[src/rtl/vga_timing_pkg.sv]
// Shared 640x480@60 timing constants and small helpers for the VGA timing
// generator and for the pixel-generation logic that consumes its outputs.
package vga_timing_pkg;

    localparam int H_DISPLAY = 640;
    localparam int H_FRONT   = 16;
    localparam int H_SYNC    = 96;
    localparam int H_BACK    = 48;
    localparam int H_TOTAL   = H_DISPLAY + H_FRONT + H_SYNC + H_BACK;

    localparam int V_DISPLAY = 480;
    localparam int V_FRONT   = 10;
    localparam int V_SYNC    = 2;
    localparam int V_BACK    = 33;
    localparam int V_TOTAL   = V_DISPLAY + V_FRONT + V_SYNC + V_BACK;

    // 100 MHz system clock divided down to the 25 MHz pixel rate
    localparam int DIV_RATIO = 4;
    localparam int DIV_W     = 2;
    localparam int CNT_W     = 10;

    function automatic logic in_window(input logic [CNT_W-1:0] v,
                                       input logic [CNT_W-1:0] lo,
                                       input logic [CNT_W-1:0] hi);
        return (v >= lo) && (v <= hi);
    endfunction

endpackage

[src/rtl/pixel_tick_div.sv]
// Free-running divide-by-4 of the system clock; p_tick marks the last clk of
// each pixel, i.e. the edge on which the pixel counters advance.
module pixel_tick_div
    import vga_timing_pkg::*;
(
    input  logic clk,
    input  logic reset,
    output logic p_tick
);

    logic [DIV_W-1:0] div;

    always_ff @(posedge clk) begin
        if (reset) begin
            div <= '0;
        end else begin
            div <= div + 1'b1;
        end
    end

    assign p_tick = (div == DIV_W'(DIV_RATIO - 1));

endmodule

[src/rtl/vga_timing_gen.sv]
// VGA raster timing generator: pixel/line counters plus registered syncs,
// display-enable and frame pulse, all aligned to the same clk as x and y.
module vga_timing_gen
    import vga_timing_pkg::*;
#(
    parameter int H_DISP = vga_timing_pkg::H_DISPLAY,
    parameter int H_FP   = vga_timing_pkg::H_FRONT,
    parameter int H_SW   = vga_timing_pkg::H_SYNC,
    parameter int H_BP   = vga_timing_pkg::H_BACK,
    parameter int V_DISP = vga_timing_pkg::V_DISPLAY,
    parameter int V_FP   = vga_timing_pkg::V_FRONT,
    parameter int V_SW   = vga_timing_pkg::V_SYNC,
    parameter int V_BP   = vga_timing_pkg::V_BACK
)(
    input  logic             clk,
    input  logic             reset,
    output logic             hsync,
    output logic             vsync,
    output logic             video_on,
    output logic             p_tick,
    output logic [CNT_W-1:0] x,
    output logic [CNT_W-1:0] y,
    output logic             frame_tick
);

    localparam logic [CNT_W-1:0] X_MAX = CNT_W'(H_DISP + H_FP + H_SW + H_BP - 1);
    localparam logic [CNT_W-1:0] Y_MAX = CNT_W'(V_DISP + V_FP + V_SW + V_BP - 1);
    localparam logic [CNT_W-1:0] HS_LO = CNT_W'(H_DISP + H_FP);
    localparam logic [CNT_W-1:0] HS_HI = CNT_W'(H_DISP + H_FP + H_SW - 1);
    localparam logic [CNT_W-1:0] VS_LO = CNT_W'(V_DISP + V_FP);
    localparam logic [CNT_W-1:0] VS_HI = CNT_W'(V_DISP + V_FP + V_SW - 1);
    localparam logic [CNT_W-1:0] X_VIS = CNT_W'(H_DISP);
    localparam logic [CNT_W-1:0] Y_VIS = CNT_W'(V_DISP);

    logic [CNT_W-1:0] x_next;
    logic [CNT_W-1:0] y_next;
    logic             frame_next;

    pixel_tick_div u_div (
        .clk    (clk),
        .reset  (reset),
        .p_tick (p_tick)
    );

    always_comb begin
        x_next     = x;
        y_next     = y;
        frame_next = 1'b0;
        if (p_tick) begin
            if (x == X_MAX) begin
                x_next = '0;
                if (y == Y_MAX) begin
                    y_next     = '0;
                    frame_next = 1'b1;
                end else begin
                    y_next = y + 1'b1;
                end
            end else begin
                x_next = x + 1'b1;
            end
        end
    end

    // Decoding next-state values keeps syncs and video_on in step with x/y.
    always_ff @(posedge clk) begin
        if (reset) begin
            x          <= '0;
            y          <= '0;
            hsync      <= 1'b1;
            vsync      <= 1'b1;
            video_on   <= 1'b1;
            frame_tick <= 1'b0;
        end else begin
            x          <= x_next;
            y          <= y_next;
            hsync      <= !in_window(x_next, HS_LO, HS_HI);
            vsync      <= !in_window(y_next, VS_LO, VS_HI);
            video_on   <= (x_next < X_VIS) && (y_next < Y_VIS);
            frame_tick <= frame_next;
        end
    end

endmodule
[config.mk]
export PLATFORM = asap7
export DESIGN_NAME = vga_timing_gen
export DESIGN_NICKNAME = d
export VERILOG_FILES = /design/src/rtl/vga_timing_pkg.sv /design/src/rtl/pixel_tick_div.sv /design/src/rtl/vga_timing_gen.sv
export SDC_FILE = /design/constraint.sdc
export NUM_CORES = 1
export LEC_CHECK = 0
export BUFFER_PORTS_ARGS = -buffer_cell BUFx3_ASAP7_75t_R
export CAP_MARGIN = 20
export CELL_PAD_IN_SITES_DETAIL_PLACEMENT = 0
export CELL_PAD_IN_SITES_GLOBAL_PLACEMENT = 1
export CORE_AREA = 1 1 8.8 7.1
export CORNER = BC
export CTS_CLUSTER_DIAMETER = 30
export DETAILED_ROUTE_END_ITERATION = 12
export DIE_AREA = 0 0 9.8 8.1
export PLACE_DENSITY_LB_ADDON = 0.12
export SLEW_MARGIN = 20
export SYNTH_ARGS = -nofsm -noshare
export SYNTH_HDL_FRONTEND = slang
export SYNTH_SLANG_ARGS = --single-unit
[constraint.sdc]
# times in ps, capacitances in fF
create_clock -name clk -period 334 [get_ports clk]
set_clock_uncertainty 5 [all_clocks]
set_input_delay 16.7 -clock clk [delete_from_list [all_inputs] [get_ports clk]]
set_output_delay 16.7 -clock clk [all_outputs]
set_load 0.5 [all_outputs]
======== Word level (Yosys, flattened, before mapping) ========
Cells that the tools add are included.
operators by class
  reductions and logical operators ........ 6
  bitwise logic cells ..................... 2
  equal/unequal tests ..................... 3
  magnitude comparators ................... 6
  add/sub/neg operators ................... 3
  muxes and demuxes ....................... 6
operator list
  kind                                                                number
  two-way mux 10 bit                                                  5
  adder 10 x 1 -> 10 bit, second input constant                       2
  equality test 10 bit, second input constant                         2
  greater-or-equal comparator 10 bit, second input constant           1
  greater-or-equal comparator 10 x 9 -> 1 bit, second input constant  1
  <= comparator 10 bit, second input constant                         1
  <= comparator 10 x 9 -> 1 bit, second input constant                1
  < comparator 10 bit, second input constant                          1
  < comparator 10 x 9 -> 1 bit, second input constant                 1
  logical AND 1 bit                                                   3
  OR reduction 3 bit                                                  1
  adder 2 x 1 -> 2 bit, second input constant                         1
  equality test 2 bit, second input constant                          1
  zero test 1 bit                                                     2
  inverter 1 bit                                                      2
  two-way mux 1 bit                                                   1
word-level totals
  register bits after elaboration ......... 26
  bits of input ports ..................... 2
  output and inout port bits .............. 25

======== Logic depth before layout (Yosys ltp) ========
Gate-level depths: netlist (run 1).
  word-level depth ........................ 7
  depth in mapped cells ................... 8
  gate-level depth less buffers ........... 6

======== By module ========
A second synthesis (run 1) with hierarchy kept.
second synthesis, totals
  cells, all modules ...................... 168
  area, all modules ....................... 20.835 um^2
modules (own cells, without submodules)
  module          area an instance (um^2)  times used  cells an instance
  vga_timing_gen  19.712                   1           161
  pixel_tick_div  1.123                    1           7

======== Worst setup path before layout (run 1) ========
OpenSTA, ideal clock, no wires.
  path kind ............................... register -> register
  start ................................... register x[2]
  end ..................................... register vsync
  cell stages (with the launch flop) ...... 8
  library setup time ...................... 8.8 ps
  required time ........................... 320.2 ps
  arrival ................................. 239.7 ps
  slack ................................... 80.5 ps
  path buffers ............................ 1
  period minus slack after synthesis ...... 253.5 ps
  cell sequence ........................... DFFHQNx1 -> OR4x1 -> OR5x1 -> BUFx6f -> OR4x1 -> XNOR2x1 -> OR4x1 -> OR3x2
between the ends
  cells in the longest elaborated chain, start to end .. 6
  elaborated cells between the ends (all ways) .. 7
  classes of those cells .................. order compare (2); eq/ne (1); mux (2); reduce/logical (2)
ends and longest elaborated chain
  item                                                                                          RTL line              text
  start, declared                                                                               vga_timing_gen.sv:21  output logic [CNT_W-1:0] x,
  start signal, assigned                                                                        vga_timing_gen.sv:74  x <= x_next;
  equality test 10 bit *                                                                        vga_timing_gen.sv:50  if (x == X_MAX) begin
  two-way mux 10 bit *                                                                          vga_timing_gen.sv:50
  two-way mux 10 bit *                                                                          vga_timing_gen.sv:49  if (p_tick) begin
  greater-or-equal comparator 10 x 9 -> 1 bit or <= comparator 10 x 9 -> 1 bit (tied branches)  vga_timing_pkg.sv:25  return (v >= lo) && (v <= hi);
  logical AND 1 bit *                                                                           vga_timing_pkg.sv:25
  zero test 1 bit *                                                                             vga_timing_gen.sv:77  vsync <= !in_window(y_next, VS_LO, VS_HI);
  end signal, assigned                                                                          vga_timing_gen.sv:77
  end, declared                                                                                 vga_timing_gen.sv:18  output logic vsync,
Mark *: on every way between the ends. The rest lies on a longest branch, timed or not.
A chain may end at the register's enable or synchronous reset.

======== Worst setup path after layout (run 1) ========
Ends and elaborated chain as after synthesis.

==> results.py, run 1 <==
metrics = {
    "finish": {
        "ff_latch_area_um2": 7.58,
        "fill_cells": 262,
        "nets": 184,
        "area_growth_pct": 19.0,
        "diodes": 0,
        "multi_input_area_um2": 9.72,
        "fin_area_um2": 22.6,
        "drive_gt1_share_pct": 33.1,
    },
    "setup_path": {
        "start_kind": "flop",
        "worst-setup-path-type": "reg2reg",
        "crit_path_end_kind": "flop",
        "r2r_cells": 6,
        "r2r_setup_slack_ps": 54,
        "r2r-end": "vsync",
        "worstPathCellList": "OR4x1 > OR5x1 > OR4x1 > XNOR2x2 > OR5x1 > OR3x2",
        "cp_data_arrival_time_ps": 313,
        "crit_path_top_delay_cell": "OR5x1",
        "reg2reg_from": "x[2]",
        "worst_path_largest_cell_delay_ps": 63,
        "required_ps": 367,
        "critPathMaxFanout": 12,
    },
    "sta": {
        "tightest_slew_ps": 84.2,
        "clock.fmax_mhz": 3570,
        "slew_headroom_pct": 73.7,
        "min_period_ps": 280,
        "period_share_pct": 83.9,
        "hold_viol_final": 0,
        "rsz0062_at_grt": "no",
        "setup_viol": 0,
        "slew_viol_final": 0,
        "tns_ps": 0,
    },
    "drt": {
        "drc": 0,
        "finalWirelength_um": 350,
        "m2_length_um": 169,
        "wl_m3_um": 143,
        "firstDrtPassIters": 3,
        "drt-vias-per-instance": 6.20,
        "vias": 1394,
        "postRouteAntennaNets": 0,
        "wire_per_inst_um": 1.56,
        "routed-wl-m4_um": 24,
        "drtIter0Drc": 24,
    },
    "cts": {
        "clk_pin_slew_worst_paths_ps": 32,
        "cts_max_path_buffers": 2,
        "post_cts.repair.setup_buffers": 0,
        "cts_buffers": 3,
        "cts_tree": "done",
        "clkSinkCount": 26,
        "cts_hold_buf": 3,
        "cts-htree-levels": 1,
        "root_buffer": "BUFx2",
        "cts_resized": 0,
        "worstSkewPairLatency_ps": 37,
    },
    "floorplan": {
        "start_util_pct": 41.3,
        "dieArea_um2": 79.4,
        "die_h_um": 8.10,
        "core_um2": 45.9,
        "rows": 22,
        "die_w_um": 9.80,
        "num_io_pins": 27,
    },
    "synth": {
        "ys_types": 25,
        "synth_area_per_cell_um2": 0.124,
        "synthesis.nets": 155,
        "seq_area_frac_synth_pct": 40.0,
        "synth-seq-cells": 26,
        "post_synth_instance_area_um2": 19.0,
        "netlist_instances": 153,
        "ys_warn_count": 1,
    },
    "place": {
        "placed_area_um2": 22.0,
        "gp_congestion": 0.519,
        "io_buffers": 26,
        "hpwl_um": 266,
    },
    "grt": {
        "grtUsagem2_pct": 14.3,
        "grt_use_total_pct": 5.58,
        "grt.m4_usage_pct": 1.97,
        "grt_max_degree": 18,
        "grt.overflow.total": 0,
        "busiest_layer": "M2",
        "grt_pass1_vias": 1270,
        "grt_use_m3_pct": 9.46,
        "grt_pass1_wl_um": 589,
    },
    "run": {
        "cap_viol_max_count": 0,
    },
    "worst_hold_path": {
        "hold_depth": 4,
        "hold_start": "reset",
        "worstHoldEndpoint": "video_on",
        "min-delay-path-class": "in2reg",
    },
    "power_and_ir_drop": {
        "leakagePower_nw": 14.9,
        "peakVddDrop_uv": 2680,
        "cellPowerDensity_nw_per_um2": 8120,
    },
    "run_status": {
        "status": "complete, no violations",
    },
}
how the worst max path moves through the flow:
stage	from	end	depth (start not counted)
3_5_place_dp	x[2]	vsync	6
3_3_place_gp	x[2]	vsync	6
4_1_cts	x[2]	vsync	6
2_1_floorplan	x[2]	vsync	7
5_1_grt	x[2]	vsync	6
6_report	x[2]	vsync	6
report_power, final:
| part | internal [mW] | switching [mW] | leakage (nW) |
|---|---|---|---|
| clock network | 0.0195 | 0.0356 | 0.217 |
| registers | 0.118 | 0.00216 | 4.15 |
| logic | 0.00424 | 0.00348 | 10.5 |
| total | 0.142 | 0.0413 | 14.9 |
Yosys cell counts (all sizes together):
master | number | area [um^2]
OR3 | 9 | 0.846
INV | 26 | 1.14
OR2 | 5 | 0.437
OAI21 | 4 | 0.467
NAND2 | 10 | 0.875
AND4 | 3 | 0.306
OR5 | 4 | 0.467
OA33 | 1 | 0.146
DFFHQN | 26 | 7.58
OA211 | 3 | 0.350
NOR3 | 1 | 0.160
XNOR2 | 6 | 0.977
OA21 | 4 | 0.408
AO21 | 2 | 0.175
NOR2 | 11 | 0.962
XOR2 | 1 | 0.160
BUF | 5 | 0.510
OR4 | 12 | 1.24
AND3 | 15 | 1.31
AND2 | 5 | 0.437
cell type report:
| class | count | share of cell area [%] |
|---|---|---|
| inverters | 26 | 5.04 |
| repair buffers | 29 | 11.1 |
| flip-flops and latches | 26 | 33.6 |
| multi-input cells | 96 | 43.1 |
| clock buffers | 4 | 1.49 |
| well taps | 44 | 5.69 |
per-stage QoR:
step	hold slack, ps	util [%]	setup WS [ps]	std cells	power, mW
finish	11.6	49.2	53.8	225	0.183
global route	11.0	49.2	48.7	225	0.187
CTS	11.6	49.2	54.4	225	0.185
detailed placement	27.4	48.0	52.9	218	0.132
global placement	27.1	48.0	58.6	218	0.132
floorplan	26.5	-	80.5	153	0.131
registers in the layout (all words and copies together) (netlist names):
| signal | cells |
|---|---|
| vsync | 1 |
| x | 10 |
| frame_tick | 1 |
| hsync | 1 |
| u_div.div | 2 |
| video_on | 1 |
| y | 10 |
cells by family (layout without fill, tap and decap cells):
group | Yosys count | after routing | share of synthesized area [%]
simple gates | 75 | 75 | 37.2
buf+inv | 31 | 59 | 8.69
flops | 26 | 26 | 40.0
compound gates | 14 | 14 | 8.15
xor+xnor | 7 | 7 | 6.00
cell usage in the layout, fill, tap and decap left out, drive strengths merged:
cell type and count:
OR3 9, OA21 4, AND4 3, OAI21 4
OR4 12, BUF 33, INV 26, NAND2 10
NOR3 1, AO21 2, OR2 5, OR5 4
AND2 5, XOR2 1, XNOR2 6, OA33 1
OA211 3, AND3 15, NOR2 11, DFFHQN 26
routing by layer:
metal / up-vias / share of wire (%)
M1: 568 / -
M2: 741 / 48
M3: 66 / 41
M4: 19 / 6.9
M5: 0 / 3.4
M6: 0 / 0
M7: - / 0
critical path, delay by kind of cell, from the launching register on:
kind / cells / cell delay [ps]
xor+xnor: 1 / 21
flops: 1 / 53
simple gates: 5 / 200
(Power assumes the default switching activity.)
==> inputs of run 2 (changes only) <==
==> constraint.sdc (replaced) <==
# times in ps, capacitances in fF
create_clock -name clk -period 280 [get_ports clk]
set_clock_uncertainty 5 [all_clocks]
set_input_delay 14 -clock clk [delete_from_list [all_inputs] [get_ports clk]]
set_output_delay 14 -clock clk [all_outputs]
set_load 0.5 [all_outputs]
==> results.py, run 2 (same netlist as run 1, synthesis figures left out) <==
metrics = {
    "grt": {
        "grt_pass1_wl_um": 604,
        "grt_max_degree": 17,
        "grt_use_total_pct": 5.89,
        "grt_pass1_vias": 1315,
        "grt.overflow.total": 0,
    },
    "run_status": {
        "status": "complete, no violations",
    },
    "finish": {
        "reg.largest.list": "x (10), y (10), u_div.div (2)",
        "area_growth_pct": 23.2,
        "fill_cells": 249,
        "final_cell_mix": "36 x BUFx3, 26 x INVx1, 26 x DFFHQNx1, 15 x AND3x1",
        "ff_latch_area_um2": 7.58,
        "fin_area_um2": 23.4,
        "drive_gt1_share_pct": 36.3,
        "final_common_cell": "BUFx3",
        "nets": 193,
        "diodes": 0,
        "multi_input_area_um2": 9.72,
    },
    "cts": {
        "cts_resized": 0,
        "cts_tree": "done",
        "cts-htree-levels": 1,
        "cts_max_path_buffers": 2,
        "cts_hold_buf": 2,
        "cts_buffers": 3,
        "post_cts.repair.setup_buffers": 0,
        "worstSkewPairLatency_ps": 38,
        "root_buffer": "BUFx2",
        "clk_pin_slew_worst_paths_ps": 34,
        "clkSinkCount": 26,
    },
    "sta": {
        "hold_viol_final": 0,
        "slew_viol_final": 0,
        "rsz0062_at_grt": "no",
        "slew_headroom_pct": 85.4,
        "min_period_ps": 255,
        "setup_viol": 0,
        "clock.fmax_mhz": 3920,
        "tightest_slew_ps": 46.8,
        "tns_ps": 0,
        "period_share_pct": 91.0,
    },
    "drt": {
        "firstDrtPassIters": 4,
        "drc": 0,
        "postRouteAntennaNets": 0,
        "drt-vias-per-instance": 6.17,
        "routed-wl-m4_um": 39,
        "wl_m3_um": 168,
        "wire_per_inst_um": 1.62,
        "drtIter0Drc": 32,
        "m2_length_um": 162,
        "finalWirelength_um": 378,
        "vias": 1443,
    },
    "place": {
        "io_buffers": 26,
        "placed_area_um2": 22.9,
        "hpwl_um": 291,
        "gp_congestion": 0.532,
    },
    "floorplan": {
        "num_io_pins": 27,
        "die_h_um": 8.10,
        "die_w_um": 9.80,
        "core_um2": 45.9,
        "rows": 22,
        "dieArea_um2": 79.4,
        "start_util_pct": 41.3,
    },
    "setup_path": {
        "crit_path_end_kind": "flop",
        "worstPathCellList": "OR4x1 > OR5x1 > BUFx3 > OR5x1 > XNOR2x2 > OA21x2 > AO21x1",
        "start_kind": "flop",
        "worst-setup-path-type": "reg2reg",
        "worst_path_largest_cell_delay_ps": 50,
        "startpoint": "x[8]",
        "crit_path_frequent_cell": "OR5x1",
        "required_ps": 308,
        "crit_path_top_delay_cell": "DFFHQNx1",
        "reg2reg_from": "x[8]",
        "critPathMaxFanout": 7,
        "cp_data_arrival_time_ps": 283,
        "crit_family": "simple AND/OR/NAND/NOR gates",
        "cp_num_buf_inv": 1,
    },
    "run": {
        "cap_viol_max_count": 0,
    },
    "worst_hold_path": {
        "hold_start": "reset",
        "min-delay-path-class": "in2reg",
    },
    "power_and_ir_drop": {
        "cellPowerDensity_nw_per_um2": 9490,
        "leakagePower_nw": 16.2,
        "peakVddDrop_uv": 3970,
    },
}
## run 2: worst paths after layout
kind / to / cells after the start / slack [ps]
max: video_on / 7 / 25
min: y[3] / 4 / 5
max reg2reg: video_on / 7 / 25
min reg2reg: y[8] / 2 / 49
## run 2: worst reg2reg max path, stage delays in order, from the launching register on
cell and delay [ps]:
DFFHQNx1 50, OR4x1 31, OR5x1 48, BUFx3 26, OR5x1 37, XNOR2x2 25, OA21x2 16, AO21x1 13
## run 2: power by group
group / leakage (nW) / switching (mW) / total, mW / internal [mW]
Sequential: 4.15 / 0.00108 / 0.142 / 0.141
Clock: 0.217 / 0.0441 / 0.0674 / 0.0233
Combinational: 11.8 / 0.00604 / 0.0125 / 0.00641
Total: 16.2 / 0.0512 / 0.222 / 0.171
## run 2: layout make-up
| type | instances | area share (%) |
|---|---|---|
| sequential | 26 | 32.5 |
| multi-input combinational | 96 | 41.6 |
| clock buffer | 4 | 1.44 |
| inverter | 26 | 4.87 |
| tap | 44 | 5.49 |
| timing repair buffer | 38 | 14.1 |
## run 2: routing by layer
metal	track usage [%]	share of wire, %
M2	14.0	43
M3	11.0	44
M4	2.58	10
M5	1.18	2.1
M6	0	0
M7	0	0
## run 2: stage by stage
| step | total power, mW | cells | util (%) | hold slack (ps) | setup WS [ps] |
|---|---|---|---|---|---|
| 2_1_floorplan | 0.156 | 153 | - | 23.8 | 26.5 |
| 3_3_place_gp | 0.159 | 228 | 49.9 | 25.1 | 26.0 |
| 3_5_place_dp | 0.159 | 228 | 49.9 | 24.6 | 23.4 |
| 4_1_cts | 0.223 | 234 | 50.9 | 4.50 | 25.8 |
| 5_1_grt | 0.226 | 234 | 50.9 | 4.95 | 18.8 |
| 6_report | 0.222 | 234 | 50.9 | 4.58 | 25.2 |
